===== config.mk =====
export PLATFORM = asap7
export DESIGN_NAME = qspi_ctrl
export DESIGN_NICKNAME = d
export VERILOG_FILES = /design/src/rtl/qspi_ctrl.sv
export SDC_FILE = /design/constraint.sdc
export NUM_CORES = 1
export LEC_CHECK = 0
export BUFFER_PORTS_ARGS = -buffer_cell BUFx2_ASAP7_75t_R
export CORE_AREA = 0.5 0.5 18.7 18.9
export CORNER = WC
export DETAILED_ROUTE_END_ITERATION = 12
export DIE_AREA = 0 0 19.2 19.4
export PLACE_DENSITY_LB_ADDON = 0.15
export SLEW_MARGIN = 40
export SYNTH_ARGS = -nofsm -noshare
export SYNTH_HDL_FRONTEND = slang
export SYNTH_SLANG_ARGS = --single-unit

===== constraint.sdc =====
# times in ps, capacitances in fF
create_clock -name clk -period 1135 [get_ports clk]
set_input_delay 170.25 -clock clk [delete_from_list [all_inputs] [get_ports clk]]
set_output_delay 170.25 -clock clk [all_outputs]
set_load 10 [all_outputs]

===== src/rtl/qspi_ctrl.sv =====
// qspi_ctrl: host QSPI master for the TinyQV memory PMOD (flash, RAM A, RAM B).
// Define QSPI_CTRL_ABORT_EN to add the `abort` input.
module qspi_ctrl #(
    parameter int RD_DELAY = 2
) (
    input  logic        clk,
    input  logic        rst,
`ifdef QSPI_CTRL_ABORT_EN
    input  logic        abort,
`endif
    input  logic        req_valid,
    output logic        req_ready,
    input  logic [1:0]  req_sel,
    input  logic        req_write,
    input  logic [23:0] req_addr,
    input  logic [1:0]  req_len,
    input  logic [31:0] req_wdata,
    output logic        resp_valid,
    output logic [31:0] resp_rdata,
    output logic        resp_error,
    output logic        qspi_clk,
    output logic [3:0]  qspi_data_out,
    output logic        qspi_data_oe,
    input  logic [3:0]  qspi_data_in,
    output logic        qspi_flash_select,
    output logic        qspi_ram_a_select,
    output logic        qspi_ram_b_select
);
    typedef enum logic [3:0] {
        IDLE, CMD, ADDR, MODE, DUMMY, WDATA, RDATA, DONE, DESEL
    } state_t;

    state_t      state, state_d, nxt;
    logic [3:0]  cnt, cnt_d, last, nib_d, nib_hi;
    logic [4:0]  sh;
    logic        flash_q, wr_q;
    logic [1:0]  len_q;
    logic [23:0] addr_q, cur_addr;
    logic [31:0] wdata_q, rbuf;
    logic [2:0]  cs_n;
    logic        accept, illegal, active, abort_hit;

    assign req_ready = (state == IDLE);
    assign accept    = req_valid && req_ready;
    assign illegal   = (req_sel == 2'd3) || (req_sel == 2'd0 && req_write);
    assign active    = state inside {CMD, ADDR, MODE, DUMMY, WDATA, RDATA};

`ifdef QSPI_CTRL_ABORT_EN
    assign abort_hit = abort && state != IDLE && state != DESEL;
`else
    assign abort_hit = 1'b0;
`endif

    assign qspi_flash_select = cs_n[0];
    assign qspi_ram_a_select = cs_n[1];
    assign qspi_ram_b_select = cs_n[2];

    // DUMMY also covers the discarded edges before read data is valid
    always_comb begin
        last = 4'd0;
        nxt  = DONE;
        case (state)
            CMD:   begin last = 4'd1; nxt = ADDR; end
            ADDR: begin
                last = 4'd5;
                nxt  = flash_q ? MODE : (wr_q ? WDATA : DUMMY);
            end
            MODE:  begin last = 4'd1; nxt = DUMMY; end
            DUMMY: begin last = 4'(RD_DELAY + 2); nxt = RDATA; end
            WDATA, RDATA: last = {1'b0, len_q, 1'b1};
            default: last = 4'd0;
        endcase
    end

    always_comb begin
        state_d = state;
        cnt_d   = cnt;
        case (state)
            IDLE: begin
                if (accept && !illegal) begin
                    state_d = (req_sel == 2'd0) ? ADDR : CMD;
                    cnt_d   = 4'd0;
                end
            end
            DONE: begin
                state_d = DESEL;
                cnt_d   = 4'd0;
            end
            DESEL: begin
                if (cnt != 4'd0) begin
                    state_d = IDLE;
                    cnt_d   = 4'd0;
                end else begin
                    cnt_d = 4'd1;
                end
            end
            default: begin
                if (qspi_clk) begin
                    if (cnt == last) begin
                        state_d = nxt;
                        cnt_d   = 4'd0;
                    end else begin
                        cnt_d = cnt + 4'd1;
                    end
                end
            end
        endcase
        if (abort_hit) begin
            state_d = DESEL;
            cnt_d   = 4'd0;
        end
    end

    always_comb begin
        cur_addr = (state == IDLE) ? req_addr : addr_q;
        sh       = 5'd20 - {cnt_d[2:0], 2'b00};
        nib_d    = 4'h0;
        case (state_d)
            CMD:   nib_d = cnt_d[0] ? (wr_q ? 4'h2 : 4'hB) : 4'h0;
            ADDR:  nib_d = cur_addr[sh +: 4];
            MODE:  nib_d = cnt_d[0] ? 4'h0 : 4'hA;
            WDATA: nib_d = wdata_q[{cnt_d[2:1], ~cnt_d[0], 2'b00} +: 4];
            default: nib_d = 4'h0;
        endcase
    end

    always_ff @(posedge clk or posedge rst) begin
        if (rst) begin
            state <= IDLE;
            cnt   <= 4'd0;
        end else begin
            state <= state_d;
            cnt   <= cnt_d;
        end
    end

    always_ff @(posedge clk or posedge rst) begin
        if (rst) begin
            qspi_clk      <= 1'b0;
            qspi_data_out <= 4'h0;
            qspi_data_oe  <= 1'b0;
            cs_n          <= 3'b111;
            resp_valid    <= 1'b0;
            resp_error    <= 1'b0;
            resp_rdata    <= 32'h0;
            flash_q       <= 1'b0;
            wr_q          <= 1'b0;
            len_q         <= 2'd0;
            addr_q        <= 24'h0;
            wdata_q       <= 32'h0;
            rbuf          <= 32'h0;
            nib_hi        <= 4'h0;
        end else begin
            resp_valid <= 1'b0;
            if (abort_hit) begin
                qspi_clk      <= 1'b0;
                qspi_data_out <= 4'h0;
                qspi_data_oe  <= 1'b0;
                cs_n          <= 3'b111;
                resp_valid    <= 1'b1;
                resp_error    <= 1'b1;
                resp_rdata    <= rbuf;
            end else if (accept) begin
                flash_q <= (req_sel == 2'd0);
                wr_q    <= req_write;
                len_q   <= req_len;
                addr_q  <= req_addr;
                wdata_q <= req_wdata;
                rbuf    <= 32'h0;
                if (illegal) begin
                    resp_valid <= 1'b1;
                    resp_error <= 1'b1;
                    resp_rdata <= 32'h0;
                end else begin
                    cs_n          <= ~(3'b001 << req_sel);
                    qspi_data_out <= nib_d;
                    qspi_data_oe  <= 1'b1;
                end
            end else if (active) begin
                if (!qspi_clk) begin
                    qspi_clk <= 1'b1;
                    // only whole bytes land in rbuf, so an abort never shows half a byte
                    if (state == RDATA) begin
                        if (!cnt[0])
                            nib_hi <= qspi_data_in;
                        else
                            rbuf[{cnt[2:1], 3'b000} +: 8] <= {nib_hi, qspi_data_in};
                    end
                end else begin
                    qspi_clk      <= 1'b0;
                    qspi_data_out <= nib_d;
                    qspi_data_oe  <= state_d inside {CMD, ADDR, MODE, WDATA};
                end
            end else if (state == DONE) begin
                cs_n       <= 3'b111;
                resp_valid <= 1'b1;
                resp_error <= 1'b0;
                resp_rdata <= rbuf;
            end
        end
    end
endmodule


==> flow_summary_export.csv, run 1 <==
group,metric,value,unit
yosys,yosysWarnings,1,
sta,finalCritPeriodShare,74.7,%
place,gp_congestion,0.564,
flow_run,drv_cap,0,
sta,fmax,1180,MHz
layout,final_area,136,sq um
clock_tree,cts.sinks,147,
layout,syn_to_final_growth,19.8,%
yosys,synth-seq-cells,147,
floorplanning,die-area,372,sq um
yosys,synthCells,757,
routing,vias,7617,
sta,fin_setup_tns,0,ps
power_and_ir_drop,combPwrFrac,54.3,%
place,portBuffers,111,
layout,multiInputGateArea,48.2,sq um
sta,period_needed,848,ps
global_routing,grt_max_degree,77,
setup_path,r2r_end,"qspi_data_out[2]",
sta,grt_setup_unrepaired,"false",
clock_tree,post_cts_resized,0,
sta,maxSlewHeadroom,45.9,%
power_and_ir_drop,p_per_area,5150,nW/um^2
clock_tree,root_buffer,"BUFx4",
min_path,hold_path_class,"primary input to asynchronous set/reset pin",
clock_tree,cts_htree_levels,4,
setup_path,path_class,"flip-flop to flip-flop",
global_routing,grt_overflow,0,
place,place_ws,286,ps
yosys,ys_seq_area_share,49.1,%
floorplanning,die_w,19.2,um
place,placed_area,128,sq um
power_and_ir_drop,p_int,407,uW
yosys,synth_top_area_share,49.1,%
setup_path,worstRegToRegCells,11,
clock_tree,clkLatencyLatePin,128,ps
routing,dr.first_iter.drc_count,232,
setup_path,regToRegSetupSlack,287,ps
yosys,yosysTopAreaCell,"DFFASRHQNx1",
power_and_ir_drop,power_leakage,1.35,uW
setup_path,cp-end-kind,"flip-flop",
yosys,synth_cell_types,40,
yosys,syn_avg_cell_area,0.150,sq um
power_and_ir_drop,switching_share,41.7,%
sta,finClkSkew,8.63,ps
sta,hold_ws,56.8,ps
yosys,async_flop_share,100,%
power_and_ir_drop,pwr-share-clk,16.4,%
place,dp.final_hpwl,1.70,mm
floorplanning,ios,112,
routing,routed_wl,2.40,mm
power_and_ir_drop,ir_worst_vdd,1.30,mV
setup_path,arrival,970,ps
global_routing,grt_pass1_vias,7113,
yosys,yosys-top-cells-area,"DFFASRHQNx1 (49%), NAND2x1 (9.6%), OA21x2 (6.7%)",
layout,nets,1048,
setup_path,start_kind,"flip-flop",
sta,layout_setup_ws,287,ps
routing,antenna_left,0,
clock_tree,cts_tree,"built",
sta,setup_viol,0,
clock_tree,cts_buffers,17,
yosys,ys.flop_type,"DFFASRHQNx1",
layout,antennaDiodeCount,0,
setup_path,path_max_fanout,21,
routing,drcViolationCount,0,
sta,hold_viol,0,
run_status,status,"finished clean",
global_routing,grt_pass1_wl,3.77,mm
routing,drtPass1Iterations,6,
yosys,synth.most_common_cell,"DFFASRHQNx1",
clock_tree,post-cts-setup-buffers,0,
global_routing,track_usage,8.02,%
routing,wl_per_cell,2.12,um
sta,slew_violations,0,
layout,seqCellArea,55.7,sq um
floorplanning,die_h,19.4,um
clock_tree,hold_buffers,0,
setup_path,required,1258,ps
clock_tree,cts.clk_slew.worst_paths,25,ps
routing,vias_per_cell,6.75,
layout,n_fill_cell,1711,
clock_tree,cts_max_path_buffers,2,
setup_path,r2r_start,"state[2]",
power_and_ir_drop,switching_power,292,uW
power_and_ir_drop,p_seq_share,29.4,%
yosys,synthesis.area,114,sq um
yosys,synth_commonest_cells,"DFFASRHQNx1 (147), NAND2x1 (124), BUFx2 (79)",
floorplanning,rows,68,
layout,final_util,40.8,%
layout,drive_gt1_share,35.4,%
floorplanning,core-area,333,sq um
sta,tightest_slew,173,ps
floorplanning,start_util,34.1,%
cells in the final DEF (no fill, tap or decap), types with 4 or more instances in the layout:
master / count
OAI21x1: 10
AOI211x1: 5
INVx1: 64
BUFx10: 17
TIEHIx1: 147
OA211x2: 50
BUFx16f: 4
AND2x2: 19
AND4x1: 5
OA21x2: 75
BUFx6f: 4
INVx5: 4
OA33x2: 5
BUFx2: 115
OAI22x1: 32
AO221x1: 11
OR3x1: 13
AO21x1: 26
DFFASRHQNx1: 147
XNOR2x2: 4
NAND2x1: 124
BUFx12: 4
NOR2x1: 18
AND3x1: 21
AOI21x1: 7
BUFx3: 12
OR2x2: 7
metal layers:
layer	vias to the layer above	GRT usage, %	wire, um
M1	2862	-	-
M2	4375	19.1	1010
M3	310	16.2	1220
M4	70	2.18	125
M5	0	1.80	44
M6	0	0	0
M7	-	0	0
layout make-up:
type / count / share of cell area [%]
Inverter: 69 / 2.32
Sequential cell: 147 / 41.0
Multi-Input combinational cell: 456 / 35.4
Timing Repair Buffer: 142 / 9.47
Clock buffer: 21 / 3.01
Clock inverter: 11 / 1.13
Tie cell: 147 / 4.73
Tap cell: 136 / 2.92
state kept, by name, summed over array words and instances, names as in the netlist, 3 cells and up:
signal and flops:
wdata_q 32, rbuf 32, cnt 4, qspi_data_out 4
resp_rdata 32, state 4, nib_hi 4, cs_n 3
addr_q 24
worst max-delay path: stages, from the launching register on:
cell and delay (ps):
DFFASRHQNx1 153, OR3x1 64, OA211x2 60, XNOR2x1 34
OR4x2 90, OAI21x1 88, AND2x4 71, INVx2 52
OA211x2 77, OA211x2 49, OA211x2 49, AO221x1 47
power groups by stage:
stage	Combinational, uW	Clock, uW	Sequential, uW
2_1_floorplan	345	0	197
3_3_place_gp	370	0	209
5_1_grt	399	121	209
6_report	380	115	206
3_5_place_dp	375	0	209
4_1_cts	377	117	206
cell families after synthesis:
family          count (synthesis)  share of synthesized area [%]
simple gates                  213                           16.7
compound gates                235                           24.6
xor+xnor                        8                           1.14
other cells                     1                         0.0385
buf+inv                       153                           8.43
flops                         147                           49.1
worst max-delay path by stage:
stage	start	end	depth (start not counted)
global route	state[2]	qspi_data_out[2]	11
finish	state[2]	qspi_data_out[2]	11
detailed placement	state[2]	qspi_data_out[2]	11
floorplan	rst	cs_n[0]	1
global placement	state[2]	qspi_data_out[2]	11
CTS	state[2]	qspi_data_out[2]	11
stage by stage:
step / total power, uW / cells
finish: 701 / 1129
global route: 728 / 1129
CTS: 700 / 1121
detailed placement: 584 / 1089
global placement: 578 / 1074
floorplan: 542 / 903
(Power assumes the default switching activity.)
==> run 2, diff against run 1 <==
==> constraint.sdc (replaced) <==
# times in ps, capacitances in fF
create_clock -name clk -period 750 [get_ports clk]
set_input_delay 112.5 -clock clk [delete_from_list [all_inputs] [get_ports clk]]
set_output_delay 112.5 -clock clk [all_outputs]
set_load 10 [all_outputs]
==> run 2 against run 1 <==
Cell count increased by 0.71%. Cell area barely moved. Register-to-register slack lost 250 ps. Sequential share of layout area is essentially flat. Setup slack got worse by 260 ps. Die area stayed put. Via count rose by 0.75%. Clock skew is 0.26 ps higher. Power up 52%. Clock power is 50% higher. Core utilization is essentially flat. Global-route usage hardly changed. Critical endpoint is now req_ready. Largest power group unchanged. Highest routed layer unchanged.
==> flow_summary_export.csv, run 2 (synthesis results as in run 1) <==
group,metric,value,unit
place,gp_congestion,0.581,
setup_path,arrival,606,ps
setup_path,path_class,"flip-flop to primary output",
global_routing,grtUsagem3,15.8,%
sta,setup_viol,0,
global_routing,use_m2,19.5,%
routing,vias_per_cell,6.75,
setup_path,required,638,ps
sta,slew_violations,0,
place,placed_cells,1102,
setup_path,critPathMostFrequentCell,"BUFx3",
sta,period_needed,718,ps
sta,fmax,1390,MHz
layout,layout_common_cells,"DFFASRHQNx1 (147), TIEHIx1 (147), BUFx2 (129), NAND2x1 (124), OA21x2 (75)",
routing,drcViolationCount,0,
sta,finClkSkew,8.89,ps
setup_path,cp-end-kind,"primary output",
clock_tree,post-cts-setup-buffers,0,
routing,vias,7674,
floorplanning,ios,112,
global_routing,track_usage,8.00,%
layout,n_fill_cell,1674,
global_routing,use_m4,1.93,%
setup_path,crit_chain,"BUFx2, AND3x1, NAND2x1, BUFx5, INVx2, BUFx3, BUFx3",
flow_run,drv_cap,0,
routing,drtPass1Iterations,4,
sta,hold_ws,18.0,ps
clock_tree,cts.clk_slew.worst_paths,26,ps
clock_tree,cts_htree_levels,4,
floorplanning,rows,68,
global_routing,busiest_layer,"M2",
layout,reg.largest.list,"rbuf: 32 flops, resp_rdata: 32 flops, wdata_q: 32 flops",
routing,antenna_left,0,
layout,antennaDiodeCount,0,
power_and_ir_drop,ir_worst_vdd,2.18,mV
setup_path,slowest_delay,99,ps
sta,grt_setup_unrepaired,"false",
clock_tree,root_buffer,"BUFx4",
routing,wl_per_cell,2.13,um
clock_tree,cts_buffers,17,
floorplanning,die_w,19.2,um
sta,hold_viol,0,
global_routing,grt_pass1_wl,3.75,mm
routing,dr.first_iter.drc_count,227,
global_routing,grt_max_degree,90,
place,dp.final_hpwl,1.70,mm
layout,syn_to_final_growth,19.8,%
layout,final_area,136,sq um
clock_tree,cts_tree,"built",
global_routing,grt_pass1_vias,7123,
layout,nets,1056,
setup_path,critical_path.top_delay_family,"buffers and inverters",
sta,tightest_slew,168,ps
min_path,hold_path_class,"primary input to flip-flop",
layout,drive_gt1_share,36.1,%
layout,final_util,40.8,%
sta,fin_setup_tns,0,ps
clock_tree,cts_max_path_buffers,2,
floorplanning,core-area,333,sq um
clock_tree,clkLatencyLatePin,127,ps
place,placed_area,129,sq um
sta,maxSlewHeadroom,47.4,%
power_and_ir_drop,p_per_area,7810,nW/um^2
sta,finalCritPeriodShare,95.8,%
floorplanning,die_h,19.4,um
clock_tree,cts.sinks,147,
floorplanning,start_util,34.1,%
power_and_ir_drop,power_leakage,1.32,uW
setup_path,critical_path_buf_inv_count,5,
routing,routed_wl,2.42,mm
setup_path,path_max_fanout,37,
setup_path,start_kind,"flip-flop",
run_status,status,"finished clean",
place,portBuffers,111,
setup_path,regToRegSetupSlack,36,ps
global_routing,grt_overflow,0,
floorplanning,die-area,372,sq um
setup_path,crit_path_top_delay_cell,"DFFASRHQNx1",
layout,final_cells,1137,
==> run 2: final timing paths <==
| check | endpoint | cells past startpoint | startpoint |
|---|---|---|---|
| worst max-delay path | req_ready | 7 | state[2] |
| worst min-delay path | wdata_q[29] | 2 | req_wdata[29] |
| worst max register to register | qspi_data_out[3] | 11 | state[0] |
| worst min register to register | resp_rdata[17] | 1 | rbuf[17] |
| max in group asynchronous | wdata_q[2] | 5 | rst |
| min in group asynchronous | resp_rdata[20] | 3 | rst |
==> run 2: through the flow <==
step                total power, uW  setup slack, ps
floorplan                       819             62.5
global placement                893             48.1
detailed placement              892             46.0
CTS                            1070             3.09
global route                   1100            0.667
finish                         1060             31.8
==> run 2: layout make-up <==
cell class / count / area, sq um / area share [%]
Clock buffer: 19 / 3.75 / 2.75
Clock inverter: 13 / 2.67 / 1.96
Inverter: 69 / 3.22 / 2.37
Multi-Input combinational cell: 456 / 48.2 / 35.4
Sequential cell: 147 / 55.7 / 41.0
Tap cell: 136 / 3.97 / 2.92
Tie cell: 147 / 6.43 / 4.73
Timing Repair Buffer: 150 / 12.1 / 8.89
==> run 2: timing repair <==
action | in CTS | in global routing
hold buffers | 0 | 1
endpoints found under the hold margin | 0 | 16
resized for setup | 4 | 2
setup endpoints to repair | 1 | 1
==> run 2: worst reg2reg max path, delay by kind of cell (launching register included) <==
family          cells  stage delay, ps
compound gates      5             220
simple gates        3             168
flops               1             120
xor+xnor            2             118
buf+inv             1              56
==> run 2: metal layers <==
| layer | part of all wire [%] | vias up | wire length [um] |
|---|---|---|---|
| M7 | 0 | - | 0 |
| M1 | - | 2878 | - |
| M6 | 0 | 0 | 0 |
| M5 | 2.2 | 0 | 54 |
| M2 | 44 | 4413 | 1050 |
| M3 | 49 | 308 | 1190 |
| M4 | 5.0 | 75 | 122 |
==> run 2: power by group <==
group          switching, uW  internal [uW]
clock network           82.4           90.9
logic                    315            267
registers               53.4            253
total                    450            611
==> run 3, diff against run 2 <==
--- a/config.mk
+++ b/config.mk
@@ -11,6 +11,7 @@
 export DETAILED_ROUTE_END_ITERATION = 12
 export DIE_AREA = 0 0 19.2 19.4
 export PLACE_DENSITY_LB_ADDON = 0.15
+export SETUP_SLACK_MARGIN = 40.0
 export SLEW_MARGIN = 40
 export SYNTH_ARGS = -nofsm -noshare
 export SYNTH_HDL_FRONTEND = slang
==> run 3 against run 2 <==
Critical path depth is 4 higher. Hold slack worse by 0.27 ps. Critical endpoint is now qspi_data_out[3]. Power is 0.48% higher. Via count is 0.72% higher. Sequential share of layout area is 0.16 points lower. Count of clock-buffer cells in the layout stayed put.
==> flow_summary_export.csv, run 3 (synthesis results as in run 1) <==
group,metric,value,unit
setup_path,start_kind,"flip-flop",
routing,dr.first_iter.drc_count,246,
setup_path,r2r_end,"qspi_data_out[3]",
layout,final_cells,1143,
setup_path,path_class,"flip-flop to flip-flop",
global_routing,use_m4,1.93,%
layout,antennaDiodeCount,0,
layout,final_area,137,sq um
place,gp_congestion,0.581,
floorplanning,start_util,34.1,%
power_and_ir_drop,pwr-share-clk,16.3,%
place,placed_cells,1102,
sta,setup_viol,0,
sta,grt_setup_unrepaired,"true",
floorplanning,ios,112,
sta,finClkSkew,9.20,ps
routing,vias,7729,
place,placed_area,129,sq um
place,place_ws,46.0,ps
floorplanning,die_w,19.2,um
setup_path,arrival,792,ps
sta,fin_setup_tns,0,ps
setup_path,worstRegToRegCells,11,
sta,finalCritPeriodShare,93.4,%
setup_path,crit_chain,"OR3x1, OA211x2, XNOR2x1, OR4x2, OA21x2, AOI221x1, BUFx3, AND2x2, AO33x2, OA31x2, OA31x2",
routing,antenna_left,0,
routing,routed_wl,2.43,mm
setup_path,crit_path_top_delay_cell,"DFFASRHQNx1",
global_routing,grtUsagem3,15.9,%
sta,maxSlewHeadroom,48.3,%
setup_path,r2r_start,"state[0]",
sta,tightest_slew,166,ps
power_and_ir_drop,switching_share,42.3,%
power_and_ir_drop,switching_power,452,uW
place,portBuffers,111,
flow_run,drv_cap,0,
power_and_ir_drop,combPwrFrac,55.0,%
routing,wl_per_cell,2.13,um
power_and_ir_drop,ir_worst_vdd,2.16,mV
setup_path,required,842,ps
layout,reg.largest.list,"rbuf: 32 flops, resp_rdata: 32 flops, wdata_q: 32 flops",
layout,syn_to_final_growth,20.3,%
power_and_ir_drop,p_per_area,7820,nW/um^2
layout,drive_gt1_share,36.5,%
layout,seqCellArea,55.7,sq um
sta,period_needed,700,ps
clock_tree,cts_max_path_buffers,2,
layout,layout_common_cells,"DFFASRHQNx1 (147), TIEHIx1 (147), BUFx2 (133), NAND2x1 (124), OA21x2 (75)",
floorplanning,rows,68,
run_status,status,"finished clean",
clock_tree,root_buffer,"BUFx4",
global_routing,grt_overflow,0,
clock_tree,cts_htree_levels,4,
floorplanning,die_h,19.4,um
sta,hold_viol,0,
clock_tree,cts_tree,"built",
power_and_ir_drop,p_int,614,uW
setup_path,slowest_delay,116,ps
floorplanning,die-area,372,sq um
setup_path,startpoint,"state[0]",
layout,n_fill_cell,1677,
setup_path,critPathMostFrequentCell,"OA31x2",
global_routing,track_usage,8.01,%
place,dp.final_hpwl,1.70,mm
clock_tree,cts_buffers,17,
sta,fmax,1430,MHz
power_and_ir_drop,power_leakage,1.33,uW
clock_tree,cts.sinks,147,
global_routing,grt_max_degree,90,
global_routing,busiest_layer,"M2",
layout,multiInputGateArea,48.2,sq um
global_routing,grt_pass1_vias,7144,
setup_path,path_max_fanout,7,
global_routing,use_m2,19.5,%
sta,layout_setup_ws,49.6,ps
layout,nets,1062,
layout,final_util,41.0,%
clock_tree,cts.clk_slew.worst_paths,26,ps
global_routing,grt_pass1_wl,3.76,mm
power_and_ir_drop,p_seq_share,28.7,%
routing,drtPass1Iterations,4,
setup_path,regToRegSetupSlack,50,ps
setup_path,cp-end-kind,"flip-flop",
floorplanning,core-area,333,sq um
sta,slew_violations,0,
setup_path,worstSetupEndpoint,"qspi_data_out[3]",
routing,drcViolationCount,0,
routing,vias_per_cell,6.76,
clock_tree,clkLatencyLatePin,127,ps
min_path,hold_path_class,"primary input to flip-flop",
-- run 3: cell types whose count changed in the layout (fill, tap and decap cells not counted) --
cell,change
BUFx2,+4
BUFx3,+2
AND3x1,-1
AND3x2,+1
BUFx5,-1
BUFx6f,+1
INVx2,-1
INVx4,+1
-- run 3: routing by layer --
metal,vias up,routed length (um)
M4,76,131
M3,321,1210
M2,4442,1040
M5,0,55
M1,2890,-
M6,0,0
M7,-,0
-- run 3: worst min path at each step --
stage | start | end | slack [ps] | cells past startpoint
CTS | req_wdata[0] | wdata_q[0] | 13 | 3
global route | req_wdata[29] | wdata_q[29] | 9 | 2
finish | req_wdata[29] | wdata_q[29] | 18 | 2
global placement | resp_rdata[18] | resp_rdata[18] | 85 | 1
detailed placement | qspi_data_oe | qspi_data_oe | 85 | 1
floorplan | wdata_q[0] | wdata_q[0] | 80 | 1
-- run 3: worst max-delay path: cells and delay by family, from the launching register on --
family | cells | cell delay, ps
buffers and inverters | 1 | 52
and+or+nand+nor | 3 | 182
AOI/OAI and AO/OA | 6 | 283
DFF | 1 | 116
xor gates and xnor gates | 1 | 33
-- run 3: power groups by stage --
stage                     Combinational [uW]  Sequential (uW)  Clock [uW]
final                                    588              307         174
after global routing                     616              311         182
after CTS                                587              307         176
after detailed placement                 581              311           0
after global placement                   581              311           0
after floorplan                          522              298           0
-- run 3: stage by stage --
stage,hold WS (ps),power [uW]
2_1_floorplan,79.6,819
3_3_place_gp,84.8,893
3_5_place_dp,84.5,892
4_1_cts,12.9,1070
5_1_grt,8.78,1110
6_report,17.7,1070
-- run 3: timing repair --
item,in CTS,in global routing
endpoints found under the hold margin,0,16
gates cloned,0,1
pin swaps,0,6
gates resized for setup,8,4
hold buffers,0,1
setup buffers,2,3
setup endpoints to repair,3,5
-- run 3: cell type report --
class | instances | area share, %
clock buffer | 19 | 2.74
timing repair buffer | 156 | 9.21
sequential | 147 | 40.8
clock inverter | 13 | 1.95
tap | 136 | 2.90
multi-input combinational | 456 | 35.3
tie | 147 | 4.71
inverter | 69 | 2.38
